## config.mk

```make
export PLATFORM = asap7
export DESIGN_NAME = lsu_mem_port
export DESIGN_NICKNAME = d
export VERILOG_FILES = /design/src/rtl/lsu_pkg.sv /design/src/rtl/lsu_store_fifo.sv /design/src/rtl/lsu_mem_port.sv
export SDC_FILE = /design/constraint.sdc
export NUM_CORES = 1
export LEC_CHECK = 0
export BUFFER_PORTS_ARGS = -buffer_cell BUFx4_ASAP7_75t_R
export CORE_MARGIN = 2
export CORE_UTILIZATION = 41
export CORNER = TC
export CTS_BUF_LIST = BUFx16f_ASAP7_75t_R
export DETAILED_ROUTE_END_ITERATION = 10
export PLACE_DENSITY = 0.7
export SETUP_SLACK_MARGIN = 5.0
export SLEW_MARGIN = 15
export SYNTH_ARGS = -nofsm -noshare
export SYNTH_HDL_FRONTEND = slang
export SYNTH_SLANG_ARGS = --single-unit
```

## constraint.sdc

```tcl
# times in ps, capacitances in fF
create_clock -name clk -period 565 [get_ports clk]
set_clock_uncertainty 5 [all_clocks]
set_input_delay 56.5 -clock clk [delete_from_list [all_inputs] [get_ports clk]]
set_output_delay 56.5 -clock clk [all_outputs]
set_load 1 [all_outputs]
```

## src/rtl/lsu_pkg.sv

```systemverilog
// Shared definitions for the load/store unit: FSM encoding and default widths.
package lsu_pkg;

  localparam int AW_DEF = 16;
  localparam int DW_DEF = 16;

  typedef enum logic [1:0] {
    S_IDLE  = 2'd0,
    S_LOAD  = 2'd1,
    S_WR_WB = 2'd2,
    S_WR_SB = 2'd3
  } lsu_state_e;

endpackage

```

## src/rtl/lsu_store_fifo.sv

```systemverilog
// Circular store buffer with wrap-bit pointers and an address match against
// every occupied entry, used to hold back loads that would bypass a store.
module lsu_store_fifo
  import lsu_pkg::*;
#(
  parameter int SB_DEPTH = 2,
  parameter int AW       = AW_DEF,
  parameter int DW       = DW_DEF
) (
  input  logic          clk,
  input  logic          a_rst,
  input  logic          push,
  input  logic [AW-1:0] push_addr,
  input  logic [DW-1:0] push_data,
  input  logic          pop,
  output logic          full,
  output logic          empty,
  output logic [AW-1:0] head_addr,
  output logic [DW-1:0] head_data,
  input  logic [AW-1:0] query_addr,
  output logic          addr_hit
);

  localparam int PW = $clog2(SB_DEPTH);

  logic [PW:0]   wr_ptr_q, wr_ptr_d;
  logic [PW:0]   rd_ptr_q, rd_ptr_d;
  logic [AW-1:0] addr_q [SB_DEPTH];
  logic [AW-1:0] addr_d [SB_DEPTH];
  logic [DW-1:0] data_q [SB_DEPTH];
  logic [DW-1:0] data_d [SB_DEPTH];
  logic [PW:0]   count;
  logic [PW-1:0] offs;

  assign count     = wr_ptr_q - rd_ptr_q;
  assign empty     = (wr_ptr_q == rd_ptr_q);
  assign full      = (wr_ptr_q[PW-1:0] == rd_ptr_q[PW-1:0]) && (wr_ptr_q[PW] != rd_ptr_q[PW]);
  assign head_addr = addr_q[rd_ptr_q[PW-1:0]];
  assign head_data = data_q[rd_ptr_q[PW-1:0]];

  // An entry is occupied when its distance from the head is below the fill count.
  always_comb begin
    addr_hit = 1'b0;
    offs     = '0;
    for (int i = 0; i < SB_DEPTH; i++) begin
      offs = PW'(i) - rd_ptr_q[PW-1:0];
      if (({1'b0, offs} < count) && (addr_q[i] == query_addr)) addr_hit = 1'b1;
    end
  end

  always_comb begin
    wr_ptr_d = wr_ptr_q;
    rd_ptr_d = rd_ptr_q;
    addr_d   = addr_q;
    data_d   = data_q;
    if (pop && !empty) rd_ptr_d = rd_ptr_q + (PW+1)'(1);
    // When full, a same-cycle pop vacates the head slot that the push then reuses.
    if (push && (!full || pop)) begin
      addr_d[wr_ptr_q[PW-1:0]] = push_addr;
      data_d[wr_ptr_q[PW-1:0]] = push_data;
      wr_ptr_d                 = wr_ptr_q + (PW+1)'(1);
    end
  end

  always_ff @(posedge clk or posedge a_rst) begin
    if (a_rst) begin
      wr_ptr_q <= '0;
      rd_ptr_q <= '0;
      for (int i = 0; i < SB_DEPTH; i++) begin
        addr_q[i] <= '0;
        data_q[i] <= '0;
      end
    end else begin
      wr_ptr_q <= wr_ptr_d;
      rd_ptr_q <= rd_ptr_d;
      addr_q   <= addr_d;
      data_q   <= data_d;
    end
  end

endmodule

```

## src/rtl/lsu_mem_port.sv

```systemverilog
// Load/store unit owning the 16-bit memory bus: issues AGU loads, buffers stores
// and writes back RMW results, keeping loads ordered behind matching writes.
//   state   | meaning
//   S_IDLE  | bus free, choose next transfer (WB > load > buffered store)
//   S_LOAD  | read in flight, waiting for bus_ack
//   S_WR_WB | RMW write-back in flight
//   S_WR_SB | store-buffer head write in flight
module lsu_mem_port
  import lsu_pkg::*;
#(
  parameter int AW       = AW_DEF,
  parameter int DW       = DW_DEF,
  parameter int SB_DEPTH = 2
) (
  input  logic          clk,
  input  logic          a_rst,
  input  logic          agu_valid,
  input  logic          agu_we,
  input  logic [AW-1:0] agu_addr,
  input  logic [DW-1:0] agu_wdata,
  output logic          agu_ready,
  input  logic          rmw_deny_op,
  input  logic          rmw_data_rdy,
  input  logic [AW-1:0] rmw_addr,
  input  logic [DW-1:0] rmw_data,
  output logic          lsu_ack,
  output logic          mem_rdy,
  output logic [DW-1:0] mem_data_in,
  output logic          bus_req,
  output logic          bus_we,
  output logic [AW-1:0] bus_addr,
  output logic [DW-1:0] bus_wdata,
  input  logic [DW-1:0] bus_rdata,
  input  logic          bus_ack
);

  lsu_state_e    state_q, state_d;
  logic          wb_valid_q, wb_valid_d;
  logic [AW-1:0] wb_addr_q, wb_addr_d;
  logic [DW-1:0] wb_data_q, wb_data_d;
  logic          mem_rdy_q, mem_rdy_d;
  logic [DW-1:0] mem_data_q, mem_data_d;
  logic          bus_req_q, bus_req_d;
  logic          bus_we_q, bus_we_d;
  logic [AW-1:0] bus_addr_q, bus_addr_d;
  logic [DW-1:0] bus_wdata_q, bus_wdata_d;

  logic          sb_full, sb_empty, sb_hit, sb_pop;
  logic [AW-1:0] sb_head_addr;
  logic [DW-1:0] sb_head_data;
  logic          ack_eff, store_acc, load_acc;

  lsu_store_fifo #(.SB_DEPTH(SB_DEPTH), .AW(AW), .DW(DW)) u_sb (
    .clk        (clk),
    .a_rst      (a_rst),
    .push       (store_acc),
    .push_addr  (agu_addr),
    .push_data  (agu_wdata),
    .pop        (sb_pop),
    .full       (sb_full),
    .empty      (sb_empty),
    .head_addr  (sb_head_addr),
    .head_data  (sb_head_data),
    .query_addr (agu_addr),
    .addr_hit   (sb_hit)
  );

  assign ack_eff   = bus_ack & bus_req_q;
  assign sb_pop    = (state_q == S_WR_SB) & ack_eff;
  assign lsu_ack   = rmw_data_rdy & ~wb_valid_q;
  assign store_acc = agu_valid & agu_we & ~rmw_deny_op & (~sb_full | sb_pop);
  // rmw_data_rdy gates loads so a capture this cycle is never overtaken.
  assign load_acc  = agu_valid & ~agu_we & ~rmw_deny_op & (state_q == S_IDLE) &
                     ~wb_valid_q & ~rmw_data_rdy & ~sb_hit;
  assign agu_ready = store_acc | load_acc;

  always_comb begin
    state_d     = state_q;
    wb_valid_d  = wb_valid_q;
    wb_addr_d   = wb_addr_q;
    wb_data_d   = wb_data_q;
    mem_rdy_d   = 1'b0;
    mem_data_d  = mem_data_q;
    bus_req_d   = bus_req_q;
    bus_we_d    = bus_we_q;
    bus_addr_d  = bus_addr_q;
    bus_wdata_d = bus_wdata_q;
    case (state_q)
      S_IDLE: begin
        if (wb_valid_q) begin
          state_d     = S_WR_WB;
          bus_req_d   = 1'b1;
          bus_we_d    = 1'b1;
          bus_addr_d  = wb_addr_q;
          bus_wdata_d = wb_data_q;
        end else if (load_acc) begin
          state_d    = S_LOAD;
          bus_req_d  = 1'b1;
          bus_we_d   = 1'b0;
          bus_addr_d = agu_addr;
        end else if (!sb_empty) begin
          state_d     = S_WR_SB;
          bus_req_d   = 1'b1;
          bus_we_d    = 1'b1;
          bus_addr_d  = sb_head_addr;
          bus_wdata_d = sb_head_data;
        end
      end
      default: begin
        if (ack_eff) begin
          state_d   = S_IDLE;
          bus_req_d = 1'b0;
          if (state_q == S_LOAD) begin
            mem_rdy_d  = 1'b1;
            mem_data_d = bus_rdata;
          end
          if (state_q == S_WR_WB) wb_valid_d = 1'b0;
        end
      end
    endcase
    if (lsu_ack) begin
      wb_valid_d = 1'b1;
      wb_addr_d  = rmw_addr;
      wb_data_d  = rmw_data;
    end
  end

  always_ff @(posedge clk or posedge a_rst) begin
    if (a_rst) begin
      state_q     <= S_IDLE;
      wb_valid_q  <= 1'b0;
      wb_addr_q   <= '0;
      wb_data_q   <= '0;
      mem_rdy_q   <= 1'b0;
      mem_data_q  <= '0;
      bus_req_q   <= 1'b0;
      bus_we_q    <= 1'b0;
      bus_addr_q  <= '0;
      bus_wdata_q <= '0;
    end else begin
      state_q     <= state_d;
      wb_valid_q  <= wb_valid_d;
      wb_addr_q   <= wb_addr_d;
      wb_data_q   <= wb_data_d;
      mem_rdy_q   <= mem_rdy_d;
      mem_data_q  <= mem_data_d;
      bus_req_q   <= bus_req_d;
      bus_we_q    <= bus_we_d;
      bus_addr_q  <= bus_addr_d;
      bus_wdata_q <= bus_wdata_d;
    end
  end

  assign mem_rdy     = mem_rdy_q;
  assign mem_data_in = mem_data_q;
  assign bus_req     = bus_req_q;
  assign bus_we      = bus_we_q;
  assign bus_addr    = bus_addr_q;
  assign bus_wdata   = bus_wdata_q;

endmodule
```

## asap7_excerpts/config.mk

```make
# From asap7/config.mk (excerpt)
# The design's config.mk overrides what is set with ?=.
export DONT_USE_CELLS          = *x1p*_ASAP7* *xp*_ASAP7*
export DONT_USE_CELLS          += SDF* ICG*
export IO_PLACER_H             ?= M4
export IO_PLACER_V             ?= M5
export PLACE_DENSITY ?= 0.60
export MIN_ROUTING_LAYER       ?= M2
export MIN_CLK_ROUTING_LAYER   ?= M4
export MAX_ROUTING_LAYER       ?= M7
```

## asap7_excerpts/tech.lef

```lef
# From asap7/lef/asap7_tech_1x_201209.lef (excerpt)
LAYER M2
  TYPE ROUTING ;
  DIRECTION HORIZONTAL ;
  WIDTH 0.018 ;
  PITCH 0.045 0.036 ;
END M2
LAYER M3
  TYPE ROUTING ;
  DIRECTION VERTICAL ;
  PITCH 0.036 ;
  WIDTH 0.018 ;
END M3
LAYER M4
  TYPE ROUTING ;
  DIRECTION HORIZONTAL ;
  PITCH 0.048 ;
  WIDTH 0.024 ;
END M4
LAYER M5
  TYPE ROUTING ;
  DIRECTION VERTICAL ;
  PITCH 0.048 ;
  WIDTH 0.024 ;
END M5
LAYER M6
  TYPE ROUTING ;
  DIRECTION HORIZONTAL ;
  PITCH 0.064 ;
  WIDTH 0.032 ;
END M6
LAYER M7
  TYPE ROUTING ;
  DIRECTION VERTICAL ;
  PITCH 0.064 ;
  WIDTH 0.032 ;
  TYPE ROUTING ;
  DIRECTION VERTICAL ;
END M7
# From asap7/lef/asap7sc7p5t_28_R_1x_220121a.lef (excerpt)
SITE asap7sc7p5t
  CLASS CORE ;
  SIZE 0.054 BY 0.270 ;
END asap7sc7p5t
```

## asap7_excerpts/setRC.tcl

```tcl
# From asap7/setRC.tcl (excerpt)
# Resistance in kohm and capacitance in fF, per um of wire. Final timing uses extracted values instead.
set_layer_rc -layer M2 -resistance 4.62311E-02 -capacitance 1.84542E-01
set_layer_rc -layer M3 -resistance 3.63251E-02 -capacitance 1.53955E-01
set_layer_rc -layer M4 -resistance 2.03083E-02 -capacitance 1.89434E-01
set_layer_rc -layer M5 -resistance 1.93005E-02 -capacitance 1.71593E-01
set_layer_rc -layer M6 -resistance 1.18619E-02 -capacitance 1.76146E-01
set_layer_rc -layer M7 -resistance 1.25311E-02 -capacitance 1.47030E-01
set_wire_rc -signal -resistance 3.23151E-02 -capacitance 1.73323E-01
set_wire_rc -clock -resistance 5.13971E-02 -capacitance 1.44549E-01
```

## asap7_excerpts/cells.lib

```liberty
/* Excerpt of the cell library that the flow read, with its values unchanged. Cells: for some kinds
   of gate, the type with the most instances after synthesis of run 1. Some cells of the worst setup
   path after layout of run 1 are included. Delay tables are given for some arcs of that path. Of an
   arc's conditions, only those that set its delay on the path are kept. All files have the units
   and conditions of the first. Everything else is left out. */
/* asap7/lib/NLDM/asap7sc7p5t_OA_RVT_TT_nldm_211120.lib.gz */
library (asap7sc7p5t_OA_RVT_TT_nldm_211120) {
  delay_model : table_lookup;
  capacitive_load_unit (1,ff);
  leakage_power_unit : "1pW";
  time_unit : "1ps";
  voltage_unit : "1V";
  nom_temperature : 25;
  nom_voltage : 0.7;
  operating_conditions (PVT_0P7V_25C) {
    process : 1;
    temperature : 25;
    voltage : 0.7;
  }
  lu_table_template (delay_template_7x7_x1) {
    variable_1 : input_net_transition;
    variable_2 : total_output_net_capacitance;
  }
  cell (OA21x2_ASAP7_75t_R) {
    area : 0.10206;
    leakage_power () {
      value : 177.822;
    }
    pin (Y) {
      direction : output;
      function : "(A1 * B) + (A2 * B)";
      max_capacitance : 92.16;
      timing () {
        related_pin : "A2";
        timing_sense : positive_unate;
        timing_type : combinational;
        cell_fall (delay_template_7x7_x1) {
          index_1 ("5, 10, 20, 40, 80, 160, 320");
          index_2 ("1.44, 2.88, 5.76, 11.52, 23.04, 46.08, 92.16");
          values ( \
            "23.7496, 27.2029, 32.9431, 43.0255, 62.0723, 99.6304, 174.522", \
            "25.1128, 28.5773, 34.3032, 44.415, 63.4473, 101.005, 175.893", \
            "28.2634, 31.7266, 37.4671, 47.5623, 66.6215, 104.268, 179.098", \
            "34.282, 37.7652, 43.53, 53.5663, 72.6427, 110.264, 185.039", \
            "42.9291, 46.6267, 52.5942, 62.9456, 82.053, 119.585, 194.456", \
            "55.0393, 59.0121, 65.3016, 75.7632, 95.0174, 132.842, 207.39", \
            "71.4792, 75.9554, 82.7653, 93.5677, 112.82, 150.28, 225.441" \
          );
        }
      }
    }
    pin (A1) {
      direction : input;
      capacitance : 0.554684;
    }
    pin (A2) {
      direction : input;
      capacitance : 0.584891;
    }
    pin (B) {
      direction : input;
      capacitance : 0.572654;
    }
  }
}
/* asap7/lib/NLDM/asap7sc7p5t_SEQ_RVT_TT_nldm_220123.lib */
library (asap7sc7p5t_SEQ_RVT_TT_nldm_220123) {
  cell (DFFASRHQNx1_ASAP7_75t_R) {
    area : 0.37908;
    leakage_power () {
      value : 288.555;
    }
    pin (QN) {
      direction : output;
      function : "IQN";
      max_capacitance : 46.08;
    }
    pin (CLK) {
      direction : input;
      capacitance : 0.462899;
    }
    pin (D) {
      direction : input;
      capacitance : 0.561679;
    }
    pin (RESETN) {
      direction : input;
      capacitance : 0.73979;
    }
    pin (SETN) {
      direction : input;
      capacitance : 1.07945;
    }
    ff (IQN,IQNN) {
      clear : "!SETN";
      clocked_on : "CLK";
      next_state : "!D";
      preset : "!RESETN";
    }
  }
}
/* asap7/lib/NLDM/asap7sc7p5t_SIMPLE_RVT_TT_nldm_211120.lib.gz */
library (asap7sc7p5t_SIMPLE_RVT_TT_nldm_211120) {
  lu_table_template (delay_template_7x7_x1) {
    variable_1 : input_net_transition;
    variable_2 : total_output_net_capacitance;
  }
  cell (NAND2x1_ASAP7_75t_R) {
    area : 0.08748;
    leakage_power () {
      value : 91.2355;
    }
    pin (Y) {
      direction : output;
      function : "(!A) + (!B)";
      max_capacitance : 46.08;
      timing () {
        related_pin : "A";
        timing_sense : negative_unate;
        timing_type : combinational;
        cell_rise (delay_template_7x7_x1) {
          index_1 ("5, 10, 20, 40, 80, 160, 320");
          index_2 ("0.72, 1.44, 2.88, 5.76, 11.52, 23.04, 46.08");
          values ( \
            "10.3771, 13.3413, 19.1228, 30.5845, 53.379, 98.8811, 189.833", \
            "12.0925, 15.154, 20.9162, 32.3863, 55.2153, 100.62, 191.583", \
            "15.7507, 18.7545, 24.5881, 36.0576, 58.8838, 104.254, 195.214", \
            "21.3315, 25.3203, 32.1452, 43.7216, 66.2966, 111.945, 202.613", \
            "29.1912, 34.8475, 43.9521, 58.3469, 81.6269, 126.7, 217.199", \
            "40.4332, 48.1528, 60.5689, 80.4883, 110.823, 157.212, 247.532", \
            "57.4361, 67.6185, 84.5849, 111.54, 153.242, 214.379, 309.309" \
          );
        }
      }
    }
    pin (A) {
      direction : input;
      capacitance : 0.990183;
    }
    pin (B) {
      direction : input;
      capacitance : 0.990331;
    }
  }
  cell (XNOR2x2_ASAP7_75t_R) {
    area : 0.16038;
    pin (Y) {
      direction : output;
      function : "(A * B) + (!A * !B)";
      max_capacitance : 92.16;
      timing () {
        related_pin : "B";
        timing_sense : negative_unate;
        timing_type : combinational;
        when : "!A";
        cell_fall (delay_template_7x7_x1) {
          index_1 ("5, 10, 20, 40, 80, 160, 320");
          index_2 ("1.44, 2.88, 5.76, 11.52, 23.04, 46.08, 92.16");
          values ( \
            "34.1295, 37.7838, 43.7251, 54.0229, 73.1925, 110.789, 185.707", \
            "35.6131, 39.2336, 45.1802, 55.4651, 74.6497, 112.252, 187.178", \
            "38.2382, 41.883, 47.8217, 58.1077, 77.2829, 114.908, 189.825", \
            "42.1618, 45.8018, 51.7357, 62.0223, 81.1895, 118.785, 193.701", \
            "47.7911, 51.4048, 57.3205, 67.564, 86.7248, 124.338, 199.27", \
            "55.7011, 59.3283, 65.2642, 75.5284, 94.6766, 132.29, 207.137", \
            "66.5066, 70.1011, 76.0546, 86.3914, 105.582, 143.169, 218.006" \
          );
        }
      }
    }
    pin (A) {
      direction : input;
      capacitance : 0.972655;
    }
    pin (B) {
      direction : input;
      capacitance : 0.940348;
    }
  }
}
```

# Word-level counts from Yosys, hierarchy flattened

Cells that the tools add are included.

Add/subtract/negate cells: 5
$mul: 0
Div/mod/pow operators: 0
Order comparisons: 5
Equality and inequality tests: 13
Shift operators: 0
Mux-type cells: 37
Bitwise gates (word level): 23
Reduce and logical (&&, ||, !) cells: 18

Operators with widths:

| cell                | number |
|---|---|
| $mux 16             | 13 |
| $bwmux 32           | 2 |
| $eq 16x16->1        | 2 |
| $demux 16 s1        | 1 |
| $mux 1              | 16 |
| $and 1x1->1         | 12 |
| $mux 2              | 5 |
| $reduce_and 3->1    | 3 |
| $not 1->1           | 7 |
| $logic_and 1x1->1   | 6 |
| $reduce_bool 2->1   | 3 |
| $add 2x1->2 const B | 2 |
| $eq 2x2->1 const B  | 2 |
| $ge 2x2->1 const B  | 2 |
| $lt 1x2->1          | 2 |
| $ne 2x2->1 const B  | 2 |
| $ne 4x4->1 const B  | 1 |
| $not 1->2           | 2 |
| $reduce_and 2->1    | 2 |
| $ne 3x3->1 const B  | 1 |
| $eq 2x1->1 const B  | 1 |
| $eq 2x2->1          | 1 |
| $logic_not 1->1     | 2 |
| $logic_not 2->1     | 1 |
| other kinds (8)     | 10 |

Register bits: 154
Bits in latches: 0
Memory bits (writable): 0
Memory bits (read-only): 0
Bits of input ports: 87
Output and inout bits: 53
Word-level logic and storage cells: 117
Memories kept: 0

# Logic depth before layout (Yosys ltp)

Gate-level depths: netlist of run 1.

Depth after elaboration: 10
Mapped depth: 10
Gate-level depth less buffers: 7

# Modules after synthesis

A second synthesis of run 1 with hierarchy kept.

Cells, all modules: 886
Area total of the unflattened synthesis: 126.015 um^2

Modules (own cells, without submodules):

| module         | times used | cells each | area an instance (um^2) | seq. area each (um^2) |
|---|---|---|---|---|
| lsu_mem_port   | 1          | 466        | 67.914                  | 32.601 |
| lsu_store_fifo | 1          | 420        | 58.101                  | 25.777 |

# Least setup slack after synthesis of run 1

Ideal clock, no wire load.

Kind: reg-to-output
Start point: register u_sb.addr_q[12] (netlist bit)
End point: output agu_ready
Data arrival time: 302.5 ps
Required time: 503.5 ps
Path slack: 201.0 ps
Cell stages (with the launch flop): 8
Path buffers: 1
Cell sequence: DFFASRHQNx1 XNOR2x1 OR4x1 OR5x1 OR4x1 NAND2x1 BUFx2 NAND2x1

Word-level cells in the longest chain between the ends: 6

Ends and longest elaborated chain:

| element                  | line                 | source |
|---|---|---|
| start: declaration       | lsu_store_fifo.sv:28 | `logic [AW-1:0] addr_q [SB_DEPTH];` |
| start signal: assignment | lsu_store_fifo.sv:76 | `addr_q <= addr_d;` |
| $eq 16x16->1             | lsu_store_fifo.sv:47 | `if (({1'b0, offs} < count) && (addr_q[i] == query_addr)) addr_hit = 1'b1;` |
| $logic_and 1x1->1        | lsu_store_fifo.sv:47 |  |
| $mux 1                   | lsu_store_fifo.sv:47 |  |
| $not 1->1                | lsu_mem_port.sv:74   | `~wb_valid_q & ~rmw_data_rdy & ~sb_hit;` |
| $and 1x1->1              | lsu_mem_port.sv:74   |  |
| $or 1x1->1               | lsu_mem_port.sv:75   | `assign agu_ready = store_acc \| load_acc;` |
| end: declaration         | lsu_mem_port.sv:21   | `output logic agu_ready,` |

Every way passes these cells.

# Worst setup path in the final report of run 1

Start point: register u_sb.rd_ptr_q[0]
End point: output agu_ready

Word-level cells in the longest chain between the ends: 8
Elaborated cells between the ends (all ways): 17
Those cells by class: 3 x add/sub; 2 x order compare; 1 x eq/ne; 2 x mux; 6 x bitwise; 3 x reduce/logical

Ends and longest elaborated chain:

| element                                           | line                                       | source |
|---|---|---|
| start: declaration                                | lsu_store_fifo.sv:27                       | `logic [PW:0] rd_ptr_q, rd_ptr_d;` |
| start signal: assignment                          | lsu_store_fifo.sv:75                       | `rd_ptr_q <= rd_ptr_d;` |
| $sub 2x2->2 / $sub 1x1->1 (equally long branches) | lsu_store_fifo.sv:35, lsu_store_fifo.sv:46 |  |
| $lt 1x2->1                                        | lsu_store_fifo.sv:47                       |  |
| $logic_and 1x1->1                                 | lsu_store_fifo.sv:47                       |  |
| $mux 1 (2 in series)                              | lsu_store_fifo.sv:47                       |  |
| $not 1->1                                         | lsu_mem_port.sv:74                         |  |
| $and 1x1->1                                       | lsu_mem_port.sv:74                         |  |
| $or 1x1->1 *                                      | lsu_mem_port.sv:75                         |  |

Mark *: on every way between the ends. The rest lies on a longest branch, timed or not.

# Use of the excerpt's cells after synthesis of run 1

Instances and area:

| library cell                  | number | total area (um^2) |
|---|---|---|
| DFFASRHQNx1                   | 154    | 58.378 |
| NAND2x1                       | 134    | 11.722 |
| OA21x2                        | 131    | 13.370 |
| XNOR2x2                       | 32     | 5.132 |
| types not in the excerpt (23) | 358    | 29.889 |
| all cells                     | 809    | 118.492 |

# Slew, load and delay along the final worst setup path of run 1

Loads are pin plus wire capacitance. Wire resistance can move a delay away from a plain table lookup.

Kind: reg-to-output
Launch clock arrival: 61.2 ps

Arc by arc:

| library cell | arc     | transitions | input wire delay (ps) | input slew (ps) | fanout | output load (fF) | cell delay (ps) |
|---|---|---|---|---|---|---|---|
| DFFASRHQNx1  | CLK->QN | rise->rise  | 0.0                   | 12.1            | 19     | 13.19            | 111.7 |
| XNOR2x2      | B->Y    | rise->fall  | 1.4                   | 130.6           | 2      | 1.14             | 52.0 |
| AND2x2       | A->Y    | fall->fall  | 0.1                   | 12.8            | 4      | 2.64             | 25.4 |
| OR4x1        | A->Y    | fall->fall  | 0.2                   | 14.1            | 1      | 0.65             | 33.1 |
| OA21x2       | A2->Y   | fall->fall  | 0.1                   | 13.3            | 4      | 3.41             | 30.5 |
| NAND2x1      | A->Y    | fall->rise  | 0.2                   | 18.4            | 2      | 1.84             | 19.8 |
| NAND2x1      | B->Y    | rise->fall  | 0.1                   | 26.4            | 1      | 0.66             | 10.8 |
| BUFx4        | A->Y    | fall->fall  | 0.1                   | 12.0            | 1      | 2.23             | 27.6 |

Data arrival time: 374.9 ps
Required time: 503.5 ps
Path slack: 128.6 ps

==> results_dict.tcl, run 1 <==
set metrics [dict create \
    wl_m2_um 1040 \
    numCtsBuffers 17 \
    max_stage_delay_ps 112 \
    synth.ff_latch_count 154 \
    finalCritPeriodShare_pct 77.2 \
    p_leak_nw 107 \
    ctsHoldBuffers 0 \
    path_max_fanout 19 \
    fillers 1419 \
    viasPerCell 6.55 \
    n_antenna_cell 0 \
    grt_pass1_vias 7015 \
    dpl.cell_count 1190 \
    cp_common_cell "NAND2x1" \
    syn_avg_cell_area_um2 0.146 \
    drt_iter0_drc 110 \
    path_delay_family "flip-flops" \
    gp_congestion 0.547 \
    ir_drop_mv 4.81 \
    synthFlopType "DFFASRHQNx1" \
    drt-total-wl_um 2640 \
    route.m3.wl_um 1120 \
    clockBufferDepth 2 \
    clockRootBuffer "BUFx16f" \
    insertion_delay_ps 63 \
    p_per_area_mw_per_mm2 13100 \
    status "completed" \
    synth_common_cells "154 x DFFASRHQNx1, 134 x NAND2x1, 131 x OA21x2, 93 x INVx1, 51 x OR2x2" \
    synth_warnings 1 \
    grt_pass1_wl_um 3980 \
    ant_nets 0 \
    max_freq_ghz 2.29 \
    post-cts-setup-buffers 0 \
    drt_pre_antenna_iters 3 \
    syn-cell-area_um2 118 \
    grt_usage_pct 7.20 \
    critical-path-slowest-cell "DFFASRHQNx1" \
    relSlewSlack_pct 27.8 \
    worstPathRequired_ps 503 \
    clk_pin_slew_worst_paths_ps 12 \
    num_rows 62 \
    synthTopCellsByArea "DFFASRHQNx1 49%, OA21x2 11%, NAND2x1 9.9%" \
    finalNetCount 1174 \
    cts_tree "built" \
    vias 8012 \
    die_w_um 21 \
    setup_tns_ps 0 \
    crit_type "flop to output pin" \
    drive_above_1_share_pct 41.4 \
    p_total_mw 1.93 \
    hold_viol 0 \
    wire_per_inst_um 2.16 \
    cts_max_level 4 \
    period_needed_ps 436 \
    synth_largest_area_cell "DFFASRHQNx1" \
    syn_inst 809 \
    path_cells "XNOR2x2, AND2x2, OR4x1, OA21x2, NAND2x1, NAND2x1, BUFx4" \
    grt_max_degree 83 \
    dp_hpwl_um 1940 \
    synth_cell_types 27 \
    ctsResizeCount 0 \
    yosysMostFrequentCell "DFFASRHQNx1" \
    ys_seq_area_share_pct 49.3 \
    hp-class "input port to flop" \
    die_y_um 21 \
    drv_slew 0 \
    async_flop_share_pct 100 \
    grt-ovfl-total 0 \
    io_buffer_count 139 \
    drt_drc_violations_left 0 \
    arrival_ps 375 \
    setup_violations 0 \
    worstSetupStartpointType "flop" \
    cp-end-kind "output pin" \
    start_util_pct 41.9 \
    fin_cells 1224 \
    ios 140 \
    area_growth_pct 24.6 \
    critPathBufInv 1 \
    worst_pin_slew_ps 231 \
    clkSinkCount 154 \
    dieArea_um2 441 \
    rsz0062_at_grt "no" \
    synth_top_area_share_pct 49.3 \
    core_area_um2 283 \
    wl_m4_um 325 \
    cap_violations 0 \
]
-- routing by layer --
metal | vias up | track usage [%]
M7 | - | 0
M3 | 449 | 12.4
M6 | 0 | 0
M4 | 93 | 2.93
M1 | 2991 | -
M5 | 4 | 2.90
M2 | 4475 | 17.5
-- cell usage in the layout, fill, tap and decap left out, types with 5 or more instances in the layout --
master	Yosys	final
OR4x1	8	8
TIEHIx1	1	154
BUFx4	0	139
OR2x2	51	51
BUFx16f	0	17
INVx2	0	5
AND2x2	36	36
AO21x1	36	36
OA211x2	16	16
NAND2x1	134	134
AO22x1	16	16
BUFx3	4	11
XNOR2x2	32	32
INVx1	93	93
DFFASRHQNx1	154	154
OA21x2	131	131
OAI21x1	34	34
-- path summary, 6_finish.rpt --
path | start | to | slack (ps) | cells after the start
hold reg to reg | bus_req | bus_req | 54 | 1
min in group asynchronous | a_rst | mem_data_in[2] | 31 | 2
setup reg to reg | u_sb.rd_ptr_q[0] | u_sb.addr_q[22] | 133 | 7
hold / removal | bus_ack | bus_req | 12 | 2
max in group asynchronous | a_rst | u_sb.data_q[19] | 347 | 3
setup / recovery | u_sb.rd_ptr_q[0] | agu_ready | 129 | 7
-- final cells by class --
type / count / area [um^2] / share of cell area [%]
tap: 124 / 3.62 / 2.45
timing repair buffer: 154 / 15.7 / 10.7
tie: 154 / 6.74 / 4.56
clock buffer: 17 / 5.45 / 3.69
clock inverter: 15 / 1.47 / 0.997
multi-input combinational: 513 / 52.2 / 35.3
sequential: 154 / 58.4 / 39.5
inverter: 93 / 4.11 / 2.78
-- cell families (layout without fill, tap and decap cells) --
logic type      Yosys count  in the layout  synth area share [%]
other cells               1            154                0.0369
buf+inv                 141            279                  6.66
simple gates            238            238                  17.7
compound gates          236            236                  21.0
flops                   154            154                  49.3
xor+xnor                 39             39                  5.33
-- power by group --
part           switching [mW]  total, mW  internal, mW
Sequential              0.124      0.702         0.579
Combinational           0.365      0.864         0.499
Clock                   0.150      0.368         0.217
Total                   0.639       1.93          1.30
-- through the flow --
stage / util (%) / area (um^2) / setup slack [ps] / hold WS, ps
6_report: 52.2 / 148 / 129 / 11.8
5_1_grt: 52.2 / 148 / 115 / 10.2
4_1_cts: 52.1 / 147 / 127 / 10.2
3_5_place_dp: 49.6 / 140 / 146 / 54.3
3_3_place_gp: 49.6 / 140 / 151 / 54.3
2_1_floorplan: - / 125 / 85.5 / 48.1
-- registers in the layout, summed over array words and instances (netlist names), 16 cells and up --
name	flops
u_sb.data_q	32
wb_addr_q	16
bus_addr	16
bus_wdata	16
mem_data_in	16
wb_data_q	16
u_sb.addr_q	32
Power figures use the tool's default switching activity.
==> run 2: changes to the inputs <==
- clock period: 565 -> 410 ps (I/O delays scaled with it)
==> run 2 against run 1 <==
The flow now finishes with violations (hold timing). Wire length down 0.99%. Power up 38%. Register-to-register slack worse by 100 ps.
==> results_dict.tcl, run 2 (synthesis gave the netlist of run 1 again) <==
set metrics [dict create \
    io_buffer_count 139 \
    ios 140 \
    clk_pin_slew_worst_paths_ps 13 \
    dieArea_um2 441 \
    start_util_pct 41.9 \
    finalCritPeriodShare_pct 95.8 \
    core_area_um2 283 \
    drv_slew 0 \
    viasPerCell 6.58 \
    relSlewSlack_pct 47.4 \
    grt_max_degree 57 \
    power.share.switching_pct 32.9 \
    drt_pre_antenna_iters 4 \
    drt_drc_violations_left 0 \
    fin_area_um2 149 \
    layout_common_cells "154 x DFFASRHQNx1, 154 x TIEHIx1, 139 x BUFx4" \
    insertion_delay_ps 63 \
    max_stage_delay_ps 71 \
    worst_slack_ps 17.4 \
    die_w_um 21 \
    rsz0062_at_grt "no" \
    ir_drop_mv 7.07 \
    hp-class "input port to asynchronous set/reset pin" \
    drive_above_1_share_pct 41.8 \
    cts_max_level 4 \
    ctsResizeCount 0 \
    vias 8118 \
    num_rows 62 \
    path_delay_family "simple AND/OR/NAND/NOR gates" \
    die_y_um 21 \
    drt-total-wl_um 2610 \
    max_freq_ghz 2.55 \
    p_clk_share_pct 18.9 \
    clkSinkCount 154 \
    critical-path-slowest-cell "DFFASRHQNx1" \
    violations "hold timing" \
    largest_registers "u_sb.addr_q x32, u_sb.data_q x32" \
    ant_nets 0 \
    path_cells "XNOR2x1, OR4x1, OR5x1, OR4x1, NAND2x1, NAND2x1, BUFx4" \
    p_leak_nw 109 \
    p_seq_share_pct 35.7 \
    arrival_ps 347 \
    worstSetupStartpointType "flop" \
    status "finished, violations left" \
    comb_power_share_pct 45.3 \
    path_max_fanout 3 \
    clockRootBuffer "BUFx16f" \
    setup_violations 0 \
    drt_iter0_drc 102 \
    crit_type "flop to output pin" \
    hold_viol 1 \
    p_per_area_mw_per_mm2 18000 \
    gp_congestion 0.556 \
    grt_pass1_vias 7324 \
    grt-ovfl-total 0 \
    cap_violations 0 \
    placed_area_um2 141 \
    period_needed_ps 393 \
    dp_hpwl_um 1940 \
    pre_cts_ws_ps 54.3 \
    clockBufferDepth 2 \
    finalNetCount 1184 \
    n_antenna_cell 0 \
    grt_pass1_wl_um 4030 \
    holdWs_ps -2.16 \
    p_total_mw 2.67 \
    cp-end-kind "output pin" \
    worst_pin_slew_ps 168 \
    power_switching_mw 0.880 \
    grt_usage_pct 7.23 \
    wire_per_inst_um 2.12 \
    setup_tns_ps 0 \
    worstPathRequired_ps 364 \
    p_int_mw 1.79 \
    critPathBufInv 1 \
    area_growth_pct 25.3 \
    numCtsBuffers 17 \
    cts_tree "built" \
]
[run 2: metrics by stage]
step	util (%)	cells
CTS	52.3	1229
detailed placement	49.9	1196
global route	52.5	1234
global placement	49.9	1196
finish	52.5	1234
floorplan	-	962
[run 2: worst paths after layout]
path | from | cells after the start | slack [ps] | to
setup / recovery | u_sb.addr_q[4] | 7 | 17 | agu_ready
hold reg to reg | bus_req | 1 | 56 | bus_req
setup reg to reg | u_sb.addr_q[4] | 9 | 33 | bus_addr[0]
min in group clk | agu_wdata[11] | 2 | 4 | u_sb.data_q[11]
max in group asynchronous | a_rst | 3 | 285 | bus_addr[12]
hold / removal | a_rst | 2 | -2 | mem_data_in[0]
[run 2: power by group through the flow]
| stage | clock network, mW | logic, mW | registers [mW] |
|---|---|---|---|
| floorplan | 0 | 0.978 | 0.944 |
| global placement | 0 | 1.20 | 0.961 |
| detailed placement | 0 | 1.20 | 0.964 |
| CTS | 0.510 | 1.21 | 0.957 |
| global route | 0.525 | 1.28 | 0.969 |
| finish | 0.506 | 1.21 | 0.954 |
[run 2: timing repair]
action                     in CTS  in global routing
hold buffers                    1                  0
setup endpoints to repair       0                  1
hold endpoints to repair        1                  0
setup buffers                   0                  5
[run 2: cell type report]
| class | instances | area (um^2) |
|---|---|---|
| tie | 154 | 6.74 |
| sequential | 154 | 58.4 |
| timing repair buffer | 164 | 16.8 |
| clock buffer | 17 | 5.45 |
| clock inverter | 15 | 1.28 |
| multi-input combinational | 513 | 52.2 |
| tap | 124 | 3.62 |
| inverter | 93 | 4.11 |
| fill | 1411 | 134 |
[run 2: routing by layer]
layer  wire, um  part of all wire (%)  GRT usage (%)  up-vias
M1            -                     -              -     3012
M2         1030                    40           17.7     4534
M3         1150                    44           13.0      467
M4          303                    12           2.49      103
M5          130                   5.0           2.53        2
M6            0                     0              0        0
M7            0                     0              0        -
==> run 3: changes to the inputs <==
- CORE_UTILIZATION: 41 -> 55
- PLACE_DENSITY: 0.7 -> 0.87
==> run 3 against run 2 <==
The run now ends clean. Clock-buffer cell count stayed put. Worst setup slack got worse by 3.5 ps. Hold slack better by 5.0 ps. First-iteration DRC count increased by 39%. Largest cell class unchanged. Wire length shrank 1.5%. Via count increased by 1.3%.
==> results_dict.tcl, run 3 (synthesis gave the netlist of run 1 again) <==
set metrics [dict create \
    grt_usage_pct 9.02 \
    io_buffer_count 139 \
    crit_type "flop to output pin" \
    setup_violations 0 \
    dp_hpwl_um 1880 \
    die_y_um 18.7 \
    clk_pin_slew_worst_paths_ps 14 \
    drt_pre_antenna_iters 4 \
    ir_drop_mv 6.11 \
    wire_per_inst_um 2.12 \
    vias 8223 \
    gp_congestion 0.549 \
    viasPerCell 6.78 \
    relSlewSlack_pct 37.7 \
    finalCritPeriodShare_pct 96.6 \
    drt_drc_violations_left 0 \
    clockBufferDepth 2 \
    ios 140 \
    num_rows 53 \
    critical-path-slowest-cell "DFFASRHQNx1" \
    arrival_ps 350 \
    hp-class "input port to flop" \
    start_util_pct 56.8 \
    area_growth_pct 25.5 \
    drt-total-wl_um 2570 \
    cts_tree "built" \
    holdWs_ps 2.85 \
    core_area_um2 209 \
    fin_cells 1213 \
    numCtsBuffers 17 \
    layout_common_cells "154 x DFFASRHQNx1, 154 x TIEHIx1, 139 x BUFx4" \
    clkSinkCount 154 \
    max_freq_ghz 2.52 \
    max_stage_delay_ps 68 \
    period_needed_ps 396 \
    path_delay_family "simple AND/OR/NAND/NOR gates" \
    insertion_delay_ps 63 \
    grt_pass1_wl_um 4000 \
    n_antenna_cell 0 \
    finalNetCount 1181 \
    clockRootBuffer "BUFx16f" \
    whs_path_depth 2 \
    rsz0062_at_grt "no" \
    hold_viol 0 \
    grt-ovfl-total 0 \
    cts_max_level 4 \
    cap_violations 0 \
    worstPathRequired_ps 364 \
    largest_registers "u_sb.addr_q x32, u_sb.data_q x32" \
    worst_pin_slew_ps 199 \
    cp.depth 7 \
    critPathBufInv 1 \
    grt_pass1_vias 7372 \
    dieArea_um2 349 \
    ctsResizeCount 0 \
    worstSetupStartpointType "flop" \
    path_max_fanout 3 \
    p_per_area_mw_per_mm2 18100 \
    path_cells "XNOR2x1, OR4x1, OR5x1, OR4x1, NAND2x1, NAND2x1, BUFx4" \
    drive_above_1_share_pct 41.8 \
    cp-end-kind "output pin" \
    grt_max_degree 72 \
    die_w_um 18.7 \
    setup_tns_ps 0 \
    rr_worst_depth 9 \
    dpl.cell_count 1175 \
    ant_nets 0 \
    drv_slew 0 \
    drt_iter0_drc 142 \
    p_leak_nw 109 \
    status "completed" \
]
## run 3: final timing paths
check,startpoint,slack (ps),end
min in group asynchronous,a_rst,7,mem_data_in[6]
max reg2reg,u_sb.addr_q[12],27,bus_wdata[1]
max in group asynchronous,a_rst,255,u_sb.addr_q[18]
min reg2reg,bus_req,56,bus_req
min,rmw_addr[4],3,wb_addr_q[4]
max,u_sb.addr_q[12],14,agu_ready
## run 3: per-stage QoR
step / instance area, um^2 / utilization [%] / setup slack, ps / power [mW]
after floorplan: 125 / - / 59.2 / 1.92
after global placement: 141 / 67.4 / 57.6 / 2.14
after detailed placement: 141 / 67.4 / 51.2 / 2.16
after CTS: 149 / 71.2 / 9.96 / 2.69
after global routing: 149 / 71.3 / 5.50 / 2.78
final: 149 / 71.3 / 13.9 / 2.69
## run 3: metal layers
| metal | vias to the layer above | wire, um | track usage (%) |
|---|---|---|---|
| M7 | - | 0 | 0 |
| M6 | 0 | 0 | 0 |
| M5 | 2 | 127 | 3.24 |
| M4 | 90 | 354 | 2.95 |
| M3 | 611 | 1150 | 16.1 |
| M2 | 4516 | 936 | 22.4 |
| M1 | 3004 | - | - |
## run 3: area by class of cell
| type | instances | area (um^2) |
|---|---|---|
| multi-input cells | 513 | 52.2 |
| fillers | 991 | 60.0 |
| repair buffers | 161 | 16.7 |
| flip-flops and latches | 154 | 58.4 |
| tie cells | 154 | 6.74 |
| clock buffers | 17 | 5.45 |
| well taps | 106 | 3.09 |
| clock inverters | 15 | 2.06 |
| inverters | 93 | 4.11 |
## run 3: what timing repair did
| item | CTS | global route |
|---|---|---|
| setup endpoints to repair | 1 | 1 |
| hold buffers | 1 | 0 |
| setup buffers | 4 | 1 |
| hold endpoints to repair | 1 | 0 |
| pin swaps | 0 | 2 |
| cloned | 0 | 0 |
## run 3: report_power, final
group          switching, mW  internal, mW  total, mW
Sequential             0.159         0.797      0.956
Clock                  0.214         0.303      0.517
Combinational          0.523         0.694       1.22
Total                  0.896          1.79       2.69
